[config.mk]
export PLATFORM = ihp-sg13g2
export DESIGN_NAME = toggle_meter_flat
export DESIGN_NICKNAME = d
export VERILOG_FILES = /design/src/rtl/toggle_meter_if.sv /design/src/rtl/toggle_meter.sv /design/src/flat_wrapper.sv
export SDC_FILE = /design/constraint.sdc
export NUM_CORES = 1
export LEC_CHECK = 0
export BUFFER_PORTS_ARGS = -buffer_cell sg13g2_buf_4
export CAP_MARGIN = 20
export CORE_UTILIZATION = 55
export CTS_CLUSTER_DIAMETER = 150
export DETAILED_ROUTE_END_ITERATION = 12
export PLACE_DENSITY = 0.79
export SLEW_MARGIN = 20
export SYNTH_ARGS = -nofsm -noshare
export SYNTH_HDL_FRONTEND = slang
export SYNTH_SLANG_ARGS = --single-unit
[constraint.sdc]
create_clock -name clk -period 1.2 [get_ports clk]
set_input_delay 0.12 -clock clk [delete_from_list [all_inputs] [get_ports clk]]
set_output_delay 0.12 -clock clk [all_outputs]
set_load 0.02 [all_outputs]
[src/rtl/toggle_meter_if.sv]
// Measurement bus of the toggle meter: the monitored signal and clear in, edge
// pulses, counts, period and stuck status out.
interface toggle_meter_if #(
  parameter int unsigned WIDTH = 8
);
  logic             q_in;
  logic             clear;
  logic             rise;
  logic             fall;
  logic [WIDTH-1:0] toggle_cnt;
  logic [WIDTH-1:0] period;
  logic             period_valid;
  logic             stuck;

  modport master (
    output q_in, clear,
    input  rise, fall, toggle_cnt, period, period_valid, stuck
  );

  modport slave (
    input  q_in, clear,
    output rise, fall, toggle_cnt, period, period_valid, stuck
  );
endinterface

[src/rtl/toggle_meter.sv]
// Edge detector and activity meter for a toggling T flip-flop output:
// edge pulses, saturating toggle count, rise-to-rise period and stuck flag.
module toggle_meter #(
  parameter int unsigned WIDTH       = 8,
  parameter int unsigned STUCK_LIMIT = 16
) (
  input  logic           clk,
  input  logic           reset,
  toggle_meter_if.slave  bus
);

  localparam logic [WIDTH-1:0] MAXV  = '1;
  localparam logic [WIDTH-1:0] LIMIT = WIDTH'(STUCK_LIMIT);
  localparam logic [WIDTH-1:0] ONE   = WIDTH'(1);

  typedef enum logic {
    WAIT_FIRST,
    MEASURING
  } state_t;

  state_t           state;
  logic             q_d;
  logic             rise_r;
  logic             fall_r;
  logic [WIDTH-1:0] cnt_r;
  logic [WIDTH-1:0] period_r;
  logic             pv_r;
  logic             stuck_r;
  logic [WIDTH-1:0] gap;
  logic [WIDTH-1:0] idle;

  logic             rise_det;
  logic             fall_det;
  logic [WIDTH-1:0] idle_nxt;

  always_comb begin
    rise_det = bus.q_in & ~q_d;
    fall_det = ~bus.q_in & q_d;
    idle_nxt = idle;
    if (rise_det || fall_det) begin
      idle_nxt = '0;
    end else if (idle != LIMIT) begin
      idle_nxt = idle + ONE;
    end
  end

  always_ff @(posedge clk or negedge reset) begin
    if (!reset) begin
      state    <= WAIT_FIRST;
      q_d      <= 1'b0;
      rise_r   <= 1'b0;
      fall_r   <= 1'b0;
      cnt_r    <= '0;
      period_r <= '0;
      pv_r     <= 1'b0;
      stuck_r  <= 1'b0;
      gap      <= '0;
      idle     <= '0;
    end else begin
      // q_d tracks q_in even under clear so no phantom edge follows it
      q_d <= bus.q_in;
      if (bus.clear) begin
        state    <= WAIT_FIRST;
        rise_r   <= 1'b0;
        fall_r   <= 1'b0;
        cnt_r    <= '0;
        period_r <= '0;
        pv_r     <= 1'b0;
        stuck_r  <= 1'b0;
        gap      <= '0;
        idle     <= '0;
      end else begin
        rise_r  <= rise_det;
        fall_r  <= fall_det;
        idle    <= idle_nxt;
        stuck_r <= (idle_nxt == LIMIT);
        pv_r    <= 1'b0;

        if ((rise_det || fall_det) && cnt_r != MAXV) begin
          cnt_r <= cnt_r + ONE;
        end

        if (rise_det) begin
          gap <= ONE;
        end else if (gap != MAXV) begin
          gap <= gap + ONE;
        end

        case (state)
          WAIT_FIRST: begin
            if (rise_det) begin
              state <= MEASURING;
            end
          end
          MEASURING: begin
            if (rise_det) begin
              period_r <= gap;
              pv_r     <= 1'b1;
            end
          end
          default: state <= WAIT_FIRST;
        endcase
      end
    end
  end

  assign bus.rise         = rise_r;
  assign bus.fall         = fall_r;
  assign bus.toggle_cnt   = cnt_r;
  assign bus.period       = period_r;
  assign bus.period_valid = pv_r;
  assign bus.stuck        = stuck_r;

endmodule

[src/flat_wrapper.sv]
// flat-port wrapper written by rule: the top's interface ports become plain ports
module toggle_meter_flat 
#(
  parameter int unsigned WIDTH       = 8,
  parameter int unsigned STUCK_LIMIT = 16
)
  (clk, reset, bus_q_in, bus_clear, bus_rise, bus_fall, bus_toggle_cnt, bus_period, bus_period_valid, bus_stuck);
  toggle_meter_if #(.WIDTH(WIDTH)) bus_i ();
  input  logic clk;
  input  logic reset;
  input wire logic [$bits(bus_i.q_in)-1:0] bus_q_in;
  input wire logic [$bits(bus_i.clear)-1:0] bus_clear;
  output wire logic [$bits(bus_i.rise)-1:0] bus_rise;
  output wire logic [$bits(bus_i.fall)-1:0] bus_fall;
  output wire logic [$bits(bus_i.toggle_cnt)-1:0] bus_toggle_cnt;
  output wire logic [$bits(bus_i.period)-1:0] bus_period;
  output wire logic [$bits(bus_i.period_valid)-1:0] bus_period_valid;
  output wire logic [$bits(bus_i.stuck)-1:0] bus_stuck;
  assign bus_i.q_in = bus_q_in;
  assign bus_i.clear = bus_clear;
  assign bus_rise = bus_i.rise;
  assign bus_fall = bus_i.fall;
  assign bus_toggle_cnt = bus_i.toggle_cnt;
  assign bus_period = bus_i.period;
  assign bus_period_valid = bus_i.period_valid;
  assign bus_stuck = bus_i.stuck;
  toggle_meter #(.WIDTH(WIDTH), .STUCK_LIMIT(STUCK_LIMIT)) u_core (.clk(clk), .reset(reset), .bus(bus_i));
endmodule
==> summary.md, run 1 <==
| Metric | Value |
|---|---|
| Status | `finished, final reports clean` |
| CTS Buf Count | `9` |
| DRC | `0` |
| Final count of hold timing violations | `0` |
| Hold crit path type | `input port to register` |
| Clock tree from TritonCTS | `done` |
| Number of cell rows | `19` |
| Endpoint of the most critical setup path | `u_core.bus.toggle_cnt[2]$_DFFE_PN0P_` |
| Number of H-tree levels | `3` |
| Arrival time at the worst endpoint | `1.24 ns` |
| Hold-fix buffer count after cts | `1` |
| Number of unique standard cell types used by synthesis | `23` |
| WL Metal2 | `3040 um` |
| Fraction of synthesized area in multiplexers | `1.75%` |
| Floorplan die height | `110 um` |
| Via-per-instance ratio | `6.28` |
| Slew @ Worst Pin | `0.266 ns` |
| CTS clock-pin slew for the worst setup and hold paths | `0.04 ns` |
| Tap Cells | `0` |
| Final-layout fill cell count | `245` |
| Worst reg2reg path endpoint | `u_core.gap[1]$_DFFE_PN0P_` |
| Mapped Avg Cell Area | `18.1 um^2` |
| Least setup slack across all paths after layout | `0.0650 ns` |
| Launching element of the worst setup path | `bus_q_in` |
| RD Place Congestion | `0.473` |
| Category of the worst setup path capture point | `register` |
| Final-report max-slew violation count | `0` |
| Flop-to-flop setup slack | `0.18 ns` |
| Nets@finish | `220` |
| Die outline area | `12100 um^2` |
| Worst slack at placement | `0.218 ns` |
| Clock latency of the later-clocked register in the worst-skew pair | `0.22 ns` |
| Final-report setup violation count | `0` |
| Largest voltage drop on the vdd net | `5840 uV` |
| Pins over their fanout limit | `0` |
| Clk root buf | `buf_4` |
| Post-CTS repair timing setup buffer count | `0` |
| Clock skew after layout | `0.00461 ns` |
| Final period utilization | `94.6%` |
| Final setup TNS | `0 ns` |
| Mapped Cells | `172` |
| Leak | `129 nW` |
| Syn_nets | `176` |
| Via count of the first global-routing pass | `1384` |
| Fin crit period | `1.13 ns` |
| Critical Path Fanout Max | `6` |
| Detailed router's first-iteration violation count | `96` |
| Share of the synthesized area in the top cell type | `59.8%` |
| Number of cells traversed by the worst hold path | `2` |
| Register area share after synthesis | `59.8%` |
| Total iterations of the first detailed-routing run | `4` |
| Reported max-cap violation count | `0` |
| Critical-path cell list | `dlygate4sd3_1 > buf_4 > xor2_1 > buf_1 > nand3_1 > a21oi_1 > o21ai_1` |
| Combined global-route utilization of all metal layers | `6.39%` |
| Input/output buffers | `23` |
| Number of cells on the worst reg-to-reg path | `4` |
| Clock sink count | `38` |
| Number of inserted diodes | `0` |
| Critical path type | `input port to register` |
| Startpoint class of the critical path | `input port` |
| Cell area after synthesis | `3110 um^2` |
| Total Metal4 wirelength after detailed routing | `142 um` |
| Core footprint | `5380 um^2` |
| Antenna Violating Nets Remaining | `0` |
| Average wire length per cell after detail routing | `23.9 um` |
| Largest buffer count on any clock path | `2` |
| Launching point of the worst reg2reg path | `u_core.gap[0]$_DFFE_PN0P_` |
| Worst max-slew margin expressed relative to the limit | `89.4%` |
| Required @ worst endpoint | `1.30 ns` |
| Top routing layer in use | `Metal4` |
| Routed length on Metal3 | `1990 um` |
| Most area-hungry cell type in the Yosys netlist | `dfrbpq_1` |
| Horiz. Die Dim | `110 um` |
| Overall overflow remaining after global route | `0` |
| DRT Wirelength | `5170 um` |
| Initial cell density of the core | `57.9%` |
| Total of cells resized after clock tree synthesis | `0` |
| Initial antenna violation count | `0` |
| RSZ-0062 raised after global routing | `no` |
| Global-route wire length before repair | `8600 um` |
| Post-synthesis share of cell area spent on xor and xnor gates | `3.73%` |
| Count of vias placed by the detailed router | `1357` |
| Worst-path cell with the longest stage delay | `dlygate4sd3_1` |
| Power density normalized to cell area | `662 nW/um^2` |
| Final HPWL DP | `3950 um` |
| Top-level port count | `24` |
| Maximum number of pins on one net before global-route repair | `9` |
| Critical Path Max Stage Delay | `0.35 ns` |
| Simple-gate area share of the yosys netlist | `23.9%` |
| Combinational family with the most area after synthesis | `simple AND/OR/NAND/NOR gates` |
| Area overhead of the layout relative to synthesis | `17.4%` |
| Number of warning messages in the yosys log | `1` |
| Number of synthesized register bits | `38` |
| Complex-gate fraction of the synthesized area | `8.05%` |
| Max Freq | `881 MHz` |
| Fraction of layout cells with a size suffix above 1 | `15.3%` |
| Main area contributors after synthesis | `dfrbpq_1 (60%), a21oi_1 (6.4%), nand2_1 (5.6%)` |
-- per-stage QoR --
stage	hold WS, ns	total power, mW	std cells	util (%)	cell area [um^2]
after floorplan	0.152	1.82	172	-	3110
after global placement	0.230	1.87	204	65.0	3490
after detailed placement	0.229	1.88	204	65.0	3490
after CTS	0.0453	2.43	216	67.9	3650
after global routing	0.0391	2.50	216	67.9	3650
final	0.0452	2.42	216	67.9	3650
-- worst min-delay path by stage --
| stage | slack, ns | end | start |
|---|---|---|---|
| 6_report | 0.05 | u_core.bus.toggle_cnt[7]$_DFFE_PN0P_ | bus_clear |
| 5_1_grt | 0.04 | u_core.bus.toggle_cnt[7]$_DFFE_PN0P_ | bus_clear |
| 4_1_cts | 0.05 | u_core.bus.toggle_cnt[7]$_DFFE_PN0P_ | bus_clear |
| 3_5_place_dp | 0.23 | u_core.q_d$_DFF_PN0_ | bus_q_in |
| 3_3_place_gp | 0.23 | u_core.q_d$_DFF_PN0_ | bus_q_in |
| 2_1_floorplan | 0.15 | u_core.q_d$_DFF_PN0_ | bus_q_in |
-- cells by family (layout without fill, tap and decap cells) --
kind of cell    Yosys count  in the layout
simple gates             85             85
flops                    38             38
mux                       3              3
buf+inv                  11             55
xor+xnor                  8              8
compound gates           27             27
-- cells in the mapped netlist --
master and instances:
dfrbpq_1 38, nand2_1 24, a21oi_1 22, nor2_1 16, nor3_1 11, inv_1 7
nand3_1 7, and4_1 6, and2_1 5, nor2b_1 5, xor2_1 5, o21ai_1 4
mux2_1 3, nand2b_1 3, nor4_1 3, or2_1 3, xnor2_1 3, buf_1 2
a221oi_1 1, and3_1 1, buf_2 1, buf_8 1, or3_1 1
-- sequential cells by signal (all words and copies together), names as in the netlist --
name / flops
u_core.bus.period: 8
u_core.bus.rise: 1
u_core.idle: 8
u_core.q_d: 1
u_core.bus.fall: 1
u_core.bus.stuck: 1
u_core.gap: 8
u_core.bus.toggle_cnt: 8
u_core.state: 1
u_core.bus.period_valid: 1
-- metal layers --
| metal | track usage, % | vias up |
|---|---|---|
| Metal3 | 8.37 | 31 |
| Metal1 | - | 707 |
| Metal4 | 0.119 | 0 |
| Metal5 | 0 | - |
| Metal2 | 18.4 | 619 |
-- cell type report --
| class | count | area, um^2 | share of cell area, % |
|---|---|---|---|
| clock buffer | 9 | 131 | 3.58 |
| clock inverter | 2 | 10.9 | 0.298 |
| inverter | 7 | 38.1 | 1.04 |
| multi-input combinational | 123 | 1160 | 31.9 |
| sequential | 38 | 1860 | 51.0 |
| timing repair buffer | 37 | 446 | 12.2 |
-- power by group --
group / internal (mW) / total (mW) / switching [mW]
Clock: 0.279 / 0.557 / 0.277
Combinational: 0.0405 / 0.105 / 0.0647
Sequential: 1.74 / 1.75 / 0.0168
-- layout by cell type (no fill, tap or decap) --
cell type	n
xor2_1	5
and4_1	6
or3_1	1
nand2_1	24
and3_1	1
nor2_1	16
nor4_1	3
nand3_1	7
nor3_1	11
xnor2_1	3
nand2b_1	3
dlygate4sd3_1	1
o21ai_1	4
buf_1	12
mux2_1	3
inv_1	9
dfrbpq_1	38
buf_4	32
and2_1	5
buf_2	1
a21oi_1	22
a221oi_1	1
or2_1	3
nor2b_1	5
-- critical path, delay by kind of cell --
family	cells	cell delay [ns]
buffers and inverters	3	0.60
AOI/OAI and AO/OA	2	0.24
and+or+nand+nor	1	0.15
xor gates and xnor gates	1	0.12
Note: power is estimated with default switching activity, not from simulation.
==> run 2: changes to the inputs <==
--- a/config.mk
+++ b/config.mk
@@ -10,6 +10,7 @@
 export CORE_UTILIZATION = 55
 export CTS_CLUSTER_DIAMETER = 150
 export DETAILED_ROUTE_END_ITERATION = 12
+export GPL_TIMING_DRIVEN = 0
 export PLACE_DENSITY = 0.79
 export SLEW_MARGIN = 20
 export SYNTH_ARGS = -nofsm -noshare
==> run 2 against run 1 <==
Net effect: global-route usage down 0.41 points; clock skew decreased by 0.0029 ns; setup slack improved by 0.080 ns; largest cell class unchanged; fmax up 7.6%; routed wire length shrank 2.3%; critical endpoint is now u_core.bus.toggle_cnt[5]$_DFFE_PN0P_; combinational power about the same; highest routed layer unchanged.
==> summary.md, run 2 (synthesis gave the netlist of run 1 again) <==
| Metric | Value |
|---|---|
| Status | `finished, final reports clean (unchanged)` |
| DRT Wirelength | `5050 um (was 5170 um)` |
| Final HPWL DP | `3820 um (was 3950 um)` |
| Maximum number of pins on one net before global-route repair | `9 (unchanged)` |
| Detailed router's first-iteration violation count | `56 (was 96)` |
| Fin crit period | `1.05 ns (was 1.13 ns)` |
| Arrival time at the worst endpoint | `1.13 ns (was 1.24 ns)` |
| CTS Buf Count | `9 (unchanged)` |
| Largest buffer count on any clock path | `2 (unchanged)` |
| Total iterations of the first detailed-routing run | `4 (unchanged)` |
| Required @ worst endpoint | `1.27 ns (was 1.30 ns)` |
| Clk root buf | `buf_4 (unchanged)` |
| Final-report max-slew violation count | `0 (unchanged)` |
| Top-level port count | `24 (unchanged)` |
| Startpoint class of the critical path | `register (was input port)` |
| Number of cell rows | `19 (unchanged)` |
| Slew @ Worst Pin | `0.326 ns (was 0.266 ns)` |
| Die outline area | `12100 um^2 (unchanged)` |
| Number of H-tree levels | `3 (unchanged)` |
| Horiz. Die Dim | `110 um (unchanged)` |
| Reported max-cap violation count | `0 (unchanged)` |
| Leak | `129 nW (about the same)` |
| Via count of the first global-routing pass | `1326 (was 1384)` |
| Combined global-route utilization of all metal layers | `5.98% (was 6.39%)` |
| Least setup slack across all paths after layout | `0.145 ns (was 0.0650 ns)` |
| Most common library cell in the layout ignoring fill and taps | `dfrbpq_1 (unchanged)` |
| Via-per-instance ratio | `6.21 (was 6.28)` |
| Worst max-slew margin expressed relative to the limit | `87.0% (was 89.4%)` |
| Input/output buffers | `22 (was 23)` |
| Fraction of layout cells with a size suffix above 1 | `15.1% (was 15.3%)` |
| Final-layout fill cell count | `244 (was 245)` |
| Worst slack at placement | `0.0926 ns (was 0.218 ns)` |
| Overall overflow remaining after global route | `0 (unchanged)` |
| Total Metal4 wirelength after detailed routing | `79 um (was 142 um)` |
| Routed length on Metal3 | `2030 um (was 1990 um)` |
| Pins over their fanout limit | `0 (unchanged)` |
| Final count of hold timing violations | `0 (unchanged)` |
| Max Freq | `948 MHz (was 881 MHz)` |
| Critical path type | `register to register (was input port to register)` |
| Count of vias placed by the detailed router | `1354 (was 1357)` |
| Tap Cells | `0 (unchanged)` |
| DRC | `0 (unchanged)` |
| Sequential cell area | `1860 um^2 (unchanged)` |
| Core footprint | `5380 um^2 (unchanged)` |
| Largest voltage drop on the vdd net | `3990 uV (was 5840 uV)` |
| Clock tree from TritonCTS | `done (unchanged)` |
| Clock latency of the later-clocked register in the worst-skew pair | `0.21 ns (was 0.22 ns)` |
| Number of inserted diodes | `0 (unchanged)` |
| Initial antenna violation count | `0 (unchanged)` |
| Antenna Violating Nets Remaining | `0 (unchanged)` |
| Area used by multi-input combinational logic | `1160 um^2 (unchanged)` |
| CTS clock-pin slew for the worst setup and hold paths | `0.04 ns (about the same)` |
| Power density normalized to cell area | `656 nW/um^2 (was 662 nW/um^2)` |
| Clock skew after layout | `0.00166 ns (was 0.00461 ns)` |
| Final period utilization | `87.9% (was 94.6%)` |
| Category of the worst setup path capture point | `register (unchanged)` |
| Initial cell density of the core | `57.9% (unchanged)` |
| Critical Path Fanout Max | `7 (was 6)` |
| RD Place Congestion | `0.469 (was 0.473)` |
| Final setup TNS | `0 ns (unchanged)` |
| Global-route wire length before repair | `8030 um (was 8600 um)` |
| Floorplan die height | `110 um (unchanged)` |
| Clock sink count | `38 (unchanged)` |
| Area overhead of the layout relative to synthesis | `18.1% (was 17.4%)` |
| RSZ-0062 raised after global routing | `no (unchanged)` |
| Commonest cells after routing, fill and taps aside | `dfrbpq_1 (38), buf_4 (31), nand2_1 (24), a21oi_1 (22), nor2_1 (16) (was dfrbpq_1 (38), buf_4 (32), nand2_1 (24), a21oi_1 (22), nor2_1 (16))` |
| Final-report setup violation count | `0 (unchanged)` |
| Hold crit path type | `input port to register (unchanged)` |
| WL Metal2 | `2940 um (was 3040 um)` |
| Average wire length per cell after detail routing | `23.2 um (was 23.9 um)` |
| Nets@finish | `222 (was 220)` |
## run 2: cell count changes in the layout (fill, tap and decap cells not counted)
cell | previous run | this run
buf_1 | 12 | 14
buf_4 | 32 | 31
buf_8 | 0 | 1
## run 2: worst paths after layout
kind                                            from                                    to  slack (ns)  depth (start not counted)
worst min register to register  u_core.q_d$_DFF_PN0_             u_core.bus.fall$_DFF_PN0_        0.29                          2
max in group asynchronous                      reset  u_core.bus.toggle_cnt[1]$_DFFE_PN0P_        0.64                          3
worst max-delay path            u_core.q_d$_DFF_PN0_  u_core.bus.toggle_cnt[5]$_DFFE_PN0P_        0.15                          5
worst min-delay path                       bus_clear  u_core.bus.toggle_cnt[3]$_DFFE_PN0P_        0.05                          2
min in group asynchronous                      reset             u_core.gap[5]$_DFFE_PN0P_        0.23                          2
worst max register to register  u_core.q_d$_DFF_PN0_  u_core.bus.toggle_cnt[5]$_DFFE_PN0P_        0.15                          5
## run 2: worst max-delay path: stages (launching register included)
cell	delay, ns
dfrbpq_1	0.21
xor2_1	0.19
and4_1	0.22
buf_8	0.09
a21oi_1	0.08
nor3_1	0.13
## run 2: power by group
group	total [mW]	internal [mW]	switching, mW
combinational	0.105	0.0409	0.0637
sequential	1.75	1.74	0.0166
clock	0.550	0.279	0.271
total	2.41	2.06	0.351
## run 2: area by class of cell
type	instances	share of cell area, %
inverters	7	1.04
repair buffers	35	11.5
clock buffers	9	3.55
flip-flops and latches	38	50.6
multi-input cells	123	31.7
clock inverters	2	0.296
plain buffers	4	1.28
## run 2: layer usage
| layer | global-route usage [%] | vias to the layer above | share of wire, % |
|---|---|---|---|
| Metal3 | 8.87 | 29 | 40 |
| Metal4 | 0 | 0 | 1.6 |
| Metal5 | 0 | - | 0 |
| Metal2 | 16.0 | 615 | 58 |
| Metal1 | - | 710 | - |
## run 2: stage by stage
stage / std cells / area, um^2 / power [mW] / utilization, % / hold slack (ns)
after floorplan: 172 / 3110 / 1.82 / - / 0.152
after global placement: 194 / 3430 / 1.86 / 63.8 / 0.229
after detailed placement: 203 / 3500 / 1.87 / 65.0 / 0.231
after CTS: 214 / 3640 / 2.42 / 67.6 / 0.00302
after global routing: 218 / 3680 / 2.49 / 68.4 / 0.0278
final: 218 / 3680 / 2.41 / 68.4 / 0.0495
## run 2: repair_timing
item / in CTS / in global routing
resized for setup: 0 / 0
endpoints found under the setup margin: 0 / 1
hold buffers: 0 / 1
setup buffers: 0 / 3
endpoints found under the hold margin: 0 / 1
